==> config.mk <==
export PLATFORM = ihp-sg13g2
export DESIGN_NAME = uart_tx_engine
export DESIGN_NICKNAME = d
export VERILOG_FILES = /design/src/rtl/uart_tx_engine.sv
export SDC_FILE = /design/constraint.sdc
export NUM_CORES = 1
export LEC_CHECK = 0
export ABC_AREA = 1
export BUFFER_PORTS_ARGS = -buffer_cell sg13g2_buf_2
export CORE_ASPECT_RATIO = 0.8
export CORE_UTILIZATION = 53
export CTS_CLUSTER_SIZE = 5
export DETAILED_ROUTE_END_ITERATION = 8
export GPL_TIMING_DRIVEN = 1
export PLACE_DENSITY_LB_ADDON = 0.15
export SYNTH_ARGS = -nofsm -noshare
export SYNTH_HDL_FRONTEND = slang
export SYNTH_SLANG_ARGS = --single-unit
==> constraint.sdc <==
create_clock -name clk -period 1.3 [get_ports clk]
set_clock_uncertainty 0.05 [all_clocks]
set_input_delay 0.39 -clock clk [delete_from_list [all_inputs] [get_ports clk]]
set_output_delay 0.39 -clock clk [all_outputs]
set_load 0.03 [all_outputs]
==> src/rtl/uart_tx_engine.sv <==
// uart_tx_engine: UART transmit serializer.
// Sends start bit, 5-8 data bits LSB first, optional parity, then 1 or 2 stop bits.
// The frame format and data are captured when the frame is accepted, so later
// register writes cannot disturb a frame that is already on the line.
//
// state  | meaning
// -------+-------------------------------------------------------------
// IDLE   | line high, waiting for a rising edge on start_tx
// START  | driving the start bit (0)
// DATA   | driving shadow_data[bit_idx], LSB first
// PARITY | driving the parity bit over the used data bits
// STOP   | driving stop bit(s); bit_idx counts the second stop bit
module uart_tx_engine #(
  parameter int DIVISOR = 434,
  parameter int CNT_W   = 16
) (
  input  logic       clk,
  input  logic       rst_n,
  input  logic [7:0] tx_data,
  input  logic [1:0] data_bit_num,
  input  logic       stop_bit_num,
  input  logic       parity_en,
  input  logic       parity_type,
  input  logic       start_tx,
  output logic       tx,
  output logic       tx_busy,
  output logic       tx_done
);

  typedef enum logic [2:0] {
    IDLE   = 3'd0,
    START  = 3'd1,
    DATA   = 3'd2,
    PARITY = 3'd3,
    STOP   = 3'd4
  } state_t;

  state_t           state, state_nxt;
  logic [CNT_W-1:0] baud_cnt, baud_cnt_nxt;
  logic [2:0]       bit_idx, bit_idx_nxt;
  logic             tx_nxt, busy_nxt, done_nxt;
  logic             start_q, start_pe;
  logic             load_shadow;

  logic [7:0]       shadow_data;
  logic [1:0]       shadow_dbn;
  logic             shadow_stop2;
  logic             shadow_pe;
  logic             shadow_pt;

  logic             bit_end;
  logic [2:0]       last_idx;
  logic [2:0]       idx_inc;
  logic [1:0]       mask_shift;
  logic [7:0]       data_mask;
  logic             parity_bit;

  assign start_pe   = start_tx & ~start_q;
  assign bit_end    = (baud_cnt == CNT_W'(DIVISOR - 1));
  assign last_idx   = 3'd4 + {1'b0, shadow_dbn};
  assign idx_inc    = bit_idx + 3'd1;
  assign mask_shift = 2'd3 - shadow_dbn;
  assign data_mask  = 8'hFF >> mask_shift;
  assign parity_bit = (^(shadow_data & data_mask)) ^ shadow_pt;

  // Edge detector history for start_tx.
  always_ff @(posedge clk or negedge rst_n) begin
    if (!rst_n) begin
      start_q <= 1'b0;
    end else begin
      start_q <= start_tx;
    end
  end

  // Capture data and frame format on acceptance only.
  always_ff @(posedge clk or negedge rst_n) begin
    if (!rst_n) begin
      shadow_data  <= 8'h00;
      shadow_dbn   <= 2'b00;
      shadow_stop2 <= 1'b0;
      shadow_pe    <= 1'b0;
      shadow_pt    <= 1'b0;
    end else if (load_shadow) begin
      shadow_data  <= tx_data;
      shadow_dbn   <= data_bit_num;
      shadow_stop2 <= stop_bit_num;
      shadow_pe    <= parity_en;
      shadow_pt    <= parity_type;
    end
  end

  // FSM state, baud timer, bit index and registered outputs.
  always_ff @(posedge clk or negedge rst_n) begin
    if (!rst_n) begin
      state    <= IDLE;
      baud_cnt <= '0;
      bit_idx  <= 3'd0;
      tx       <= 1'b1;
      tx_busy  <= 1'b0;
      tx_done  <= 1'b0;
    end else begin
      state    <= state_nxt;
      baud_cnt <= baud_cnt_nxt;
      bit_idx  <= bit_idx_nxt;
      tx       <= tx_nxt;
      tx_busy  <= busy_nxt;
      tx_done  <= done_nxt;
    end
  end

  // Next-state and next-output logic; tx only changes on bit boundaries.
  always_comb begin
    state_nxt    = state;
    baud_cnt_nxt = baud_cnt;
    bit_idx_nxt  = bit_idx;
    tx_nxt       = tx;
    busy_nxt     = tx_busy;
    done_nxt     = tx_done;
    load_shadow  = 1'b0;

    if (state != IDLE) begin
      baud_cnt_nxt = bit_end ? '0 : baud_cnt + CNT_W'(1);
    end

    case (state)
      IDLE: begin
        if (start_pe) begin
          load_shadow  = 1'b1;
          state_nxt    = START;
          baud_cnt_nxt = '0;
          bit_idx_nxt  = 3'd0;
          tx_nxt       = 1'b0;
          busy_nxt     = 1'b1;
          done_nxt     = 1'b0;
        end
      end
      START: begin
        if (bit_end) begin
          state_nxt   = DATA;
          bit_idx_nxt = 3'd0;
          tx_nxt      = shadow_data[0];
        end
      end
      DATA: begin
        if (bit_end) begin
          if (bit_idx == last_idx) begin
            bit_idx_nxt = 3'd0;
            if (shadow_pe) begin
              state_nxt = PARITY;
              tx_nxt    = parity_bit;
            end else begin
              state_nxt = STOP;
              tx_nxt    = 1'b1;
            end
          end else begin
            bit_idx_nxt = idx_inc;
            tx_nxt      = shadow_data[idx_inc];
          end
        end
      end
      PARITY: begin
        if (bit_end) begin
          state_nxt   = STOP;
          bit_idx_nxt = 3'd0;
          tx_nxt      = 1'b1;
        end
      end
      STOP: begin
        if (bit_end) begin
          if (shadow_stop2 && (bit_idx == 3'd0)) begin
            bit_idx_nxt = 3'd1;
          end else begin
            state_nxt   = IDLE;
            bit_idx_nxt = 3'd0;
            busy_nxt    = 1'b0;
            done_nxt    = 1'b1;
          end
        end
      end
      default: begin
        state_nxt    = IDLE;
        baud_cnt_nxt = '0;
        bit_idx_nxt  = 3'd0;
        tx_nxt       = 1'b1;
        busy_nxt     = 1'b0;
      end
    endcase
  end

endmodule
# After elaboration in Yosys (flattened, before gate mapping)
# Cells that the tools add are included.
# totals
reg_bits,39
latchBits,0
ramBits,0
mem_bits_ro,0
in_bits,16
out_inout_bits,3
word_cells,90
memories,0
# classes
n_addsub,4
multipliers,0
n_div,0
magnitude_cmp,1
n_eq_ne,14
shifts,1
muxes,38
bitwise_logic,6
n_reduce_logical,14
# ops
cell,n
16-bit 2-to-1 mux,3
3-bit 2-to-1 mux,13
16-bit case mux with 2 select lines,1
"16-bit by 1-bit adder with 16-bit output, second input constant",1
"16-bit by 9-bit equality test with 1-bit output, second input constant",1
1-bit 2-to-1 mux,15
3-bit case mux with 5 select lines,1
"2-bit != test, second input constant",7
3-bit case mux with 4 select lines,1
4-bit AND reduction,3
8-bit AND,1
8-bit parity,1
"8-bit by 2-bit right shift with 8-bit output, first input constant",1
7-bit AND reduction,1
"3-bit by 2-bit equality test with 1-bit output, second input constant",2
3-bit zero test,2
1-bit case mux with 5 select lines,1
5-bit AND reduction,1
"3-bit by 4-bit less-than comparator with 1-bit output, second input constant",1
4-bit OR reduction,1
"3-bit by 1-bit adder with 3-bit output, second input constant",1
"3-bit by 2-bit adder with 3-bit output, first input constant",1
1-bit binary-select mux with 3-bit select,1
"3-bit by 1-bit equality test with 1-bit output, second input constant",1
14 further kinds,16

# Depth between registers and ports, before layout
# Gate-level depths: netlist of the first run.
# depth
ltp_word,9
mapped_depth,10
ltp_nobuf,10

# Least setup slack after synthesis of the first run
# No wires, ideal clock.
# synth_path
path_kind,reg2reg
startpoint,register state[2]
endpoint,register baud_cnt[15]
arrival_ns,1.199
path_slack_ns,-0.068
path_stages_with_launch,10
n_path_buf,0
synth_period_minus_slack_ns,1.368
path_cell_list,dfrbpq_1 > inv_8 > nand2_2 > nand3_1 > nor3_2 > nand4_1 > nor3_2 > nand4_1 > nand2b_1 > nor2b_2
# synth_between
elab_chain_len,4
word_cells_on_any_way,10
# synth_rtl
item,line,source
"start, declared",38,"state_t state, state_nxt;"
"start signal, assigned",102,state <= state_nxt;
3-bit nonzero test,121,if (state != IDLE) begin
16-bit 2-to-1 mux,121,
16-bit 2-to-1 mux,127,if (start_pe) begin
16-bit case mux with 2 select lines *,125,case (state)
net baud_cnt_nxt[15],39,"logic [CNT_W-1:0] baud_cnt, baud_cnt_nxt;"
"end signal, assigned",103,baud_cnt <= baud_cnt_nxt;
"end, declared",39,
# The timed path passes the listed nets; every way through them passes the cells marked *.
# A chain may end at the register's enable or synchronous reset.

# Worst setup path in the final report of the first run
# Ends and elaborated chain as after synthesis.

==> results of run 1 <==
[cell families (layout without fill, tap and decap cells)]
logic type	Yosys count	count (layout)
AND/OR/NAND/NOR	100	100
flip-flops	39	39
AO/OA/AOI/OAI	38	38
buffers and inverters	37	124
XOR/XNOR	11	11
multiplexers	7	7
[what timing repair did]
item                                   4_1_cts  5_1_grt
endpoints found under the hold margin        0        0
setup buffers                                5        5
pin swaps                                    3        5
setup endpoints to repair                    5       22
resized for setup                            3       23
[layout make-up]
cell class / instances / area share
inverters: 35 / 0.04520
clock inverters: 1 / 0.001200
clock buffers: 15 / 0.03840
flip-flops and latches: 39 / 0.4240
multi-input cells: 156 / 0.3516
repair buffers: 73 / 0.1396
[registers in the layout, summed over array words and instances (netlist names)]
register / cells
shadow_stop2: 1
state: 3
shadow_pe: 1
shadow_data: 8
tx_busy: 1
bit_idx: 3
start_q: 1
tx: 1
baud_cnt: 16
shadow_pt: 1
tx_done: 1
shadow_dbn: 2
[final timing paths]
check                                     startpoint                     end  slack, ns  cells after the start
worst max-delay path            state[2]$_DFFE_PN0P_  baud_cnt[15]$_DFF_PN0_      -0.02                      9
worst min-delay path                        start_tx       start_q$_DFF_PN0_       0.21                      1
worst max register to register  state[2]$_DFFE_PN0P_  baud_cnt[15]$_DFF_PN0_      -0.02                      9
worst min register to register   tx_done$_DFFE_PN0P_     tx_done$_DFFE_PN0P_       0.25                      2
max in group asynchronous                      rst_n   baud_cnt[2]$_DFF_PN0_       0.57                      2
min in group asynchronous                      rst_n   baud_cnt[9]$_DFF_PN0_       0.34                      1
[cells in the final DEF (no fill, tap or decap), types with 4 or more instances in the layout]
| cell | n |
|---|---|
| nand2_2 | 5 |
| nor2_2 | 6 |
| dfrbpq_1 | 32 |
| mux2_1 | 7 |
| nand2_1 | 17 |
| nand4_1 | 8 |
| dfrbpq_2 | 7 |
| xnor2_1 | 10 |
| inv_1 | 34 |
| o21ai_1 | 22 |
| nor2_1 | 20 |
| nor3_2 | 4 |
| buf_4 | 10 |
| nor3_1 | 9 |
| buf_1 | 49 |
| nand2b_1 | 4 |
| nand3_1 | 19 |
| a21oi_1 | 13 |
| buf_2 | 26 |
[metal layers]
| metal | up-vias | global-route usage | wire length (µm) |
|---|---|---|---|
| Metal1 | 980 | - | - |
| Metal4 | 2 | 0.0009940 | 254 |
| Metal2 | 808 | 0.1501 | 2961 |
| Metal3 | 47 | 0.1210 | 3151 |
| Metal5 | - | 0 | 19 |
[power by group through the flow]
stage	combinational, mW	sequential [mW]	clock [mW]
final	1.56	2.28	0.586
after floorplan	0.902	2.26	0
after CTS	1.39	2.27	0.606
after global routing	1.76	2.31	0.655
after detailed placement	1.37	2.29	0
after global placement	1.35	2.28	0
[critical path, stage by stage (launching register included)]
cell      delay [ns]
dfrbpq_2        0.22
inv_8           0.03
nand2_2         0.04
nand3_1         0.10
nor3_2          0.11
nand4_1         0.18
nor3_2          0.17
nand4_1         0.16
nand2b_1        0.07
nor2b_2         0.10
[per-stage QoR]
| stage | setup WS (ns) | hold WS (ns) |
|---|---|---|
| floorplan | -0.01704 | 0.2305 |
| global placement | -0.02483 | 0.2305 |
| detailed placement | -0.05367 | 0.2385 |
| CTS | -0.03064 | 0.1950 |
| global route | -0.1029 | 0.1839 |
| finish | -0.01930 | 0.2114 |
==> impl_metrics.toml, run 1 <==
[route]
totalWireLength_um = 6387
via_count = 1837
dr.pass1.iters = 4
drcViolationCount = 0
drtIter0Drc = 66
wl_per_cell_um = 20.02
antenna_left = 0
via_per_inst = 5.759

[die]
taps = 0
fp.dieW_um = 127.8
core-area_um2 = 6619
num_rows = 19
dieHeight_um = 109.2
dieArea_um2 = 13950
initial_core_util = 0.5513
io_pins = 19

[timing]
fmax_mhz = 758.0
maxSlewViolCount = 0
finalHoldViolations = 0
worst_slew_pin_slew_ns = 0.2094
setup_viol = 2
relSlewSlack = 0.9165
rsz0062_at_grt = "true"
setup_tns_ns = -0.02777
drv_fanout = 0
worst_slack_ns = -0.01930
period_share = 1.015
layout_min_cycle_time_ns = 1.319

[cts]
cts-root-buf = "buf_4"
cts_max_level = 3
cts_tree = "built"
clock_latency_ns = 0.23
clk_pin_slew_ns = 0.05
cts.sink_count = 39
clock_tree.buffer_depth = 2
cts_inserted_buffers = 9
cts-hold-fix-buffers = 0

[logic_synthesis]
synth_area_leader_cell = "dfrbpq_1"
synth_common_cells = "39 x dfrbpq_1, 34 x inv_1, 25 x nor2_1"
synth_area_leaders = "dfrbpq_1 52%, o21ai_1 5.5%, inv_1 5.1%, nor2_1 5.0%, nand3_1 4.7%"
synth_top_area_frac = 0.5236
yosysWarnings = 1
synthMuxAreaShare = 0.03481
ys_seq_area_frac = 0.5236
synthXorXnorAreaFrac = 0.04376
synth_comb_area_leader = "simple AND/OR/NAND/NOR gates"
synth_seq_cells = 39
yosys.area_share.simple = 0.2427
synth.most_common_cell = "dfrbpq_1"
netlist_area_um2 = 3649
postSynthAreaPerCell_um2 = 15.73
ys.flop_type = "dfrbpq_1"
synth_compound_area_frac = 0.09546
postSynthCellCount = 232
synth_fp_nets = 248
synth.distinct_cells = 25

[global_route]
grt_pass1_vias = 1914
grt_antenna_before_repair = 0
grt_overflow = 0
grt_pass1_wl_um = 10640
grt_use_total = 0.06742
grt_max_degree = 9

[placed_design]
gp_congestion = 0.4552
portBuffers = 18
hpwl_um = 4808
dp_cells = 295
place_area_um2 = 4177

[power]
peakVddDrop_v = 0.01106
powerDensity_nw_per_um2 = 976.5
combPwrFrac = 0.353
internal-power_mw = 3.119
leakagePower_nw = 154.4
p_sw_frac = 0.2957
pwr-share-seq = 0.514
p_clk_frac = 0.132
finalPower_mw = 4.429
power_switching_mw = 1.310

[finish]
diodes = 0
final_nets = 330
fillers = 329
drive_above_1_share = 0.2163
seqCellArea_um2 = 1923
post-route-util = 0.6853
multi_input_area_um2 = 1595
area_delta_synth_final_pct = 24.32
finalInstanceArea_um2 = 4536
stdcell_count = 319

[worst_setup_path]
cp-end-kind = "flip-flop"
cp.required_ns = 1.36
worstSetupPathType = "flip-flop to flip-flop"
crit_arrival_ns = 1.38
path_max_fanout = 4
start_kind = "flip-flop"

[status]
outcome = "complete, but fails checks"
violations = "setup timing"

[flow_run]
maxCapViolCount = 0

[worst_hold_path]
hold_path_class = "input port to flip-flop"
No activity file was read; power rests on OpenSTA's default activity.
==> run 2, diff against run 1 <==
Settings changed: CORE_UTILIZATION 53 to 46, SLEW_MARGIN set to 20.
==> run 2 against run 1 <==
Net effect:
- the run still ends with setup timing unresolved
- global-route usage decreased by 0.30 points
- clock power grew 2%
- flip-flop and latch count unchanged
- total power fell by 1.1%
- routed wire length rose by 4.1%
- hold slack worse by 0.011 ns
- final cell count down 1.3%
- largest cell class unchanged
==> impl_metrics.toml, run 2 (same netlist as run 1, synthesis figures left out) <==
[timing]
relSlewSlack = 0.9060
worst_slack_ns = -0.02290
setup_viol = 2
drv_fanout = 0
layout_min_cycle_time_ns = 1.323
rsz0062_at_grt = "true"
maxSlewViolCount = 0
finalHoldViolations = 0
worst_slew_pin_slew_ns = 0.2357
fmax_mhz = 755.9
period_share = 1.018
holdWs_ns = 0.2005

[cts]
cts_max_level = 3
cts-root-buf = "buf_4"
cts_tree = "built"
clock_latency_ns = 0.23
clock_tree.buffer_depth = 2
cts_inserted_buffers = 9
clk_pin_slew_ns = 0.04
cts-hold-fix-buffers = 0
cts.sink_count = 39

[global_route]
grt_util_metal3 = 0.1229
grt_antenna_before_repair = 0
grt_max_degree = 9
grt_pass1_wl_um = 10710
grt_use_total = 0.06440
busiest_layer = "Metal2"
use_metal2 = 0.1354
grt_overflow = 0
grt_pass1_vias = 1844
grtUsagemetal4 = 0

[route]
via_per_inst = 5.711
drcViolationCount = 0
dr.pass1.iters = 4
via_count = 1799
wl_per_cell_um = 21.10
totalWireLength_um = 6646
antenna_left = 0
drtIter0Drc = 62

[finish]
drive_above_1_share = 0.2095
area_delta_synth_final_pct = 22.43
diodes = 0
final_common_cell = "buf_1"
regMostFlops = "baud_cnt"
layout_common_cells = "49 x buf_1, 32 x inv_1, 32 x dfrbpq_1"
stdcell_count = 315
final_nets = 326
finalInstanceArea_um2 = 4467
top_regs = "baud_cnt x16, shadow_data x8"
largest_reg_flops = 16

[worst_setup_path]
path_max_fanout = 4
worstReg2RegEnd = "baud_cnt[15]$_DFF_PN0_"
cp.required_ns = 1.36
r2r_cells = 9
crit_end = "baud_cnt[15]$_DFF_PN0_"
r2r_start = "state[2]$_DFFE_PN0P_"
crit_arrival_ns = 1.38
worstSetupPathType = "flip-flop to flip-flop"
cp-startpoint = "state[2]$_DFFE_PN0P_"
r2r_slack_ns = -0.02
start_kind = "flip-flop"
cp-end-kind = "flip-flop"

[die]
fp.dieW_um = 134.6
initial_core_util = 0.4881
io_pins = 19
core-area_um2 = 7475
dieHeight_um = 114.7
dieArea_um2 = 15430
taps = 0
num_rows = 20

[status]
outcome = "complete, but fails checks"
violations = "setup timing"

[placed_design]
dp_cells = 292
gp_congestion = 0.4683
portBuffers = 18
place_area_um2 = 4130
hpwl_um = 5161

[worst_hold_path]
hold_path_class = "input port to flip-flop"
min_path_cells = 1

[flow_run]
maxCapViolCount = 0

[power]
finalPower_mw = 4.382
powerDensity_nw_per_um2 = 981.1
leakagePower_nw = 206.3
peakVddDrop_v = 0.009810
## run 2: metrics by stage
step	TNS (ns)	util	worst slack [ns]
6_report	-0.04390	0.5976	-0.02290
5_1_grt	-0.7544	0.5976	-0.1252
4_1_cts	-0.01302	0.5803	-0.01302
3_5_place_dp	-0.2973	0.5524	-0.05591
3_3_place_gp	-0.4505	0.5524	-0.07849
2_1_floorplan	-0.01704	-	-0.01704
## run 2: repair_timing
action,4_1_cts,5_1_grt
gates resized for setup,2,26
setup buffers,2,6
pin swaps,2,11
setup endpoints to repair,6,20
## run 2: per-layer routing
layer / wire length (µm) / part of all wire / up-vias
Metal1: - / - / 971
Metal2: 3119 / 0.47 / 810
Metal3: 3478 / 0.52 / 18
Metal4: 48 / 0.0072 / 0
Metal5: 0 / 0 / -
## run 2: area by class of cell
| cell class | instances | area (µm²) |
|---|---|---|
| clock inverters | 1 | 5.443 |
| inverters | 35 | 208.7 |
| fillers | 427 | 3008 |
| clock buffers | 15 | 174.2 |
| flip-flops and latches | 39 | 1923 |
| multi-input cells | 156 | 1588 |
| repair buffers | 69 | 567.9 |
## run 2: worst min-delay path by stage
stage	from	end	slack, ns
CTS	start_tx	start_q$_DFF_PN0_	0.19
global placement	tx_busy$_DFFE_PN0P_	tx_busy$_DFFE_PN0P_	0.24
detailed placement	tx_done$_DFFE_PN0P_	tx_done$_DFFE_PN0P_	0.23
floorplan	baud_cnt[4]$_DFF_PN0_	baud_cnt[4]$_DFF_PN0_	0.23
finish	start_tx	start_q$_DFF_PN0_	0.20
global route	start_tx	start_q$_DFF_PN0_	0.17
## run 2: critical path: stages, from the launching register on
cell      delay [ns]
dfrbpq_2        0.22
inv_8           0.03
nand2_2         0.03
nand3_1         0.11
nor3_2          0.11
nand4_1         0.16
nor3_2          0.17
nand4_1         0.16
nand2b_1        0.07
nor2b_2         0.10
## run 2: power by group
part | switching (mW) | internal, mW
Sequential | 0.177 | 2.10
Combinational | 0.840 | 0.669
Clock | 0.287 | 0.308
Total | 1.30 | 3.08
==> run 3, diff against run 2 <==
Settings changed: CORE_UTILIZATION 46 to 30, SLEW_MARGIN 20 to 30.
==> run 3 against run 2 <==
Net effect:
- the flow still finishes with violations (setup timing)
- hold slack worse by 0.0056 ns
- register-to-register slack lost 0.02 ns
- routed wire length is 3.3% higher
- flip-flop and latch count is the same
- clock-buffer cell count stayed put
- largest power group unchanged
==> impl_metrics.toml, run 3 (same netlist as run 1, synthesis figures left out) <==
[die]
io_pins = 19
core-area_um2 = 11610
num_rows = 25
fp.dieW_um = 158.3
dieHeight_um = 133.6
initial_core_util = 0.3142
dieArea_um2 = 21160
taps = 0

[cts]
clk_pin_slew_ns = 0.05
clock_latency_ns = 0.24
cts_inserted_buffers = 9
cts_max_level = 3
cts-hold-fix-buffers = 0
cts-root-buf = "buf_4"
clock_tree.buffer_depth = 2
cts.sink_count = 39
cts_tree = "built"

[worst_setup_path]
path_max_fanout = 2
r2r_start = "state[2]$_DFFE_PN0P_"
crit_slowest_cell = "dfrbpq_2"
crit_arrival_ns = 1.43
cp.required_ns = 1.38
cpLargestDelayFamily = "simple AND/OR/NAND/NOR gates"
timing.critical_path.buf_inv = 2
cpPeakStageDelay_ns = 0.22
crit_path_cell_trace = "inv_8, nand2_2, nand3_1, buf_1, nor4_2, nand4_1, nor3_1, nand4_1, nand2_1, nor2b_2"
cp-startpoint = "state[2]$_DFFE_PN0P_"
start_kind = "flip-flop"
cp-end-kind = "flip-flop"
crit_top_cell = "nand4_1"
worstSetupPathType = "flip-flop to flip-flop"

[status]
violations = "setup timing"
outcome = "complete, but fails checks"

[placed_design]
dp_slack_ns = -0.07874
portBuffers = 18
place_area_um2 = 4269
gp_congestion = 0.4663
hpwl_um = 5309

[global_route]
grt_pass1_wl_um = 11140
grt_antenna_before_repair = 0
grt_overflow = 0
grt_pass1_vias = 1956
grt_max_degree = 9
grt_use_total = 0.04850

[timing]
period_share = 1.035
drv_fanout = 0
holdWs_ns = 0.1949
fmax_mhz = 743.0
setup_viol = 2
rsz0062_at_grt = "true"
worst_slack_ns = -0.04584
worst_slew_pin_slew_ns = 0.2069
finalHoldViolations = 0
maxSlewViolCount = 0
relSlewSlack = 0.9175
layout_min_cycle_time_ns = 1.346

[finish]
top_regs = "baud_cnt x16, shadow_data x8"
finalInstanceArea_um2 = 4516
regMostFlops = "baud_cnt"
fillers = 752
final_common_cell = "buf_1"
layout_common_cells = "60 x buf_1, 37 x dfrbpq_1, 34 x inv_1"
drive_above_1_share = 0.1631
area_delta_synth_final_pct = 23.77
diodes = 0
largest_reg_flops = 16
final_nets = 336

[power]
leakagePower_nw = 462.1
powerDensity_nw_per_um2 = 962.6
peakVddDrop_v = 0.007741

[route]
drtIter0Drc = 47
totalWireLength_um = 6866
antenna_left = 0
wl_per_cell_um = 21.13
dr.pass1.iters = 4
via_count = 1777
via_per_inst = 5.468
drcViolationCount = 0

[worst_hold_path]
min-delay-start = "start_tx"
hold_path_class = "input port to flip-flop"

[flow_run]
maxCapViolCount = 0
[run 3: path summary, 6_finish.rpt]
check / to / slack [ns] / depth (start not counted)
worst min register to register: tx_busy$_DFFE_PN0P_ / 0.25 / 2
max in group asynchronous: baud_cnt[7]$_DFF_PN0_ / 0.56 / 3
worst max register to register: baud_cnt[15]$_DFF_PN0_ / -0.05 / 10
worst max-delay path: baud_cnt[15]$_DFF_PN0_ / -0.05 / 10
min in group asynchronous: shadow_data[6]$_DFFE_PN0P_ / 0.36 / 1
worst min-delay path: start_q$_DFF_PN0_ / 0.19 / 1
[run 3: timing repair]
action | in CTS | in global routing
resized for setup | 2 | 8
setup buffers | 1 | 4
setup endpoints to repair | 5 | 21
pin swaps | 1 | 9
endpoints found under the hold margin | 0 | 0
[run 3: stage by stage]
step                      power, mW    util  setup TNS (ns)  cells
after floorplan               3.163       -        -0.01704    232
after global placement        3.734  0.3677         -0.2560    306
after detailed placement      3.732  0.3677         -0.5266    306
after CTS                     4.355  0.3844        -0.02970    323
after global routing          4.631  0.3889         -0.6244    325
final                         4.347  0.3889        -0.06327    325
[run 3: power by group]
group          total [mW]  internal, mW  switching (mW)
clock               0.608         0.308           0.300
combinational        1.47         0.640           0.828
sequential           2.27          2.09           0.180
[run 3: per-layer routing]
layer	up-vias	routed length (µm)	share of wire	global-route usage
Metal1	991	-	-	-
Metal2	778	3261	0.47	0.1007
Metal5	-	0	0	0
Metal4	0	46	0.0067	0
Metal3	8	3558	0.52	0.09347
[run 3: area by class of cell]
cell class	count	area [µm²]	area share
clock inverter	1	5.443	0.001205
sequential	39	1914	0.4239
timing repair buffer	79	655.0	0.1450
inverter	35	205.0	0.04540
multi-input combinational	156	1562	0.3459
clock buffer	15	174.2	0.03857
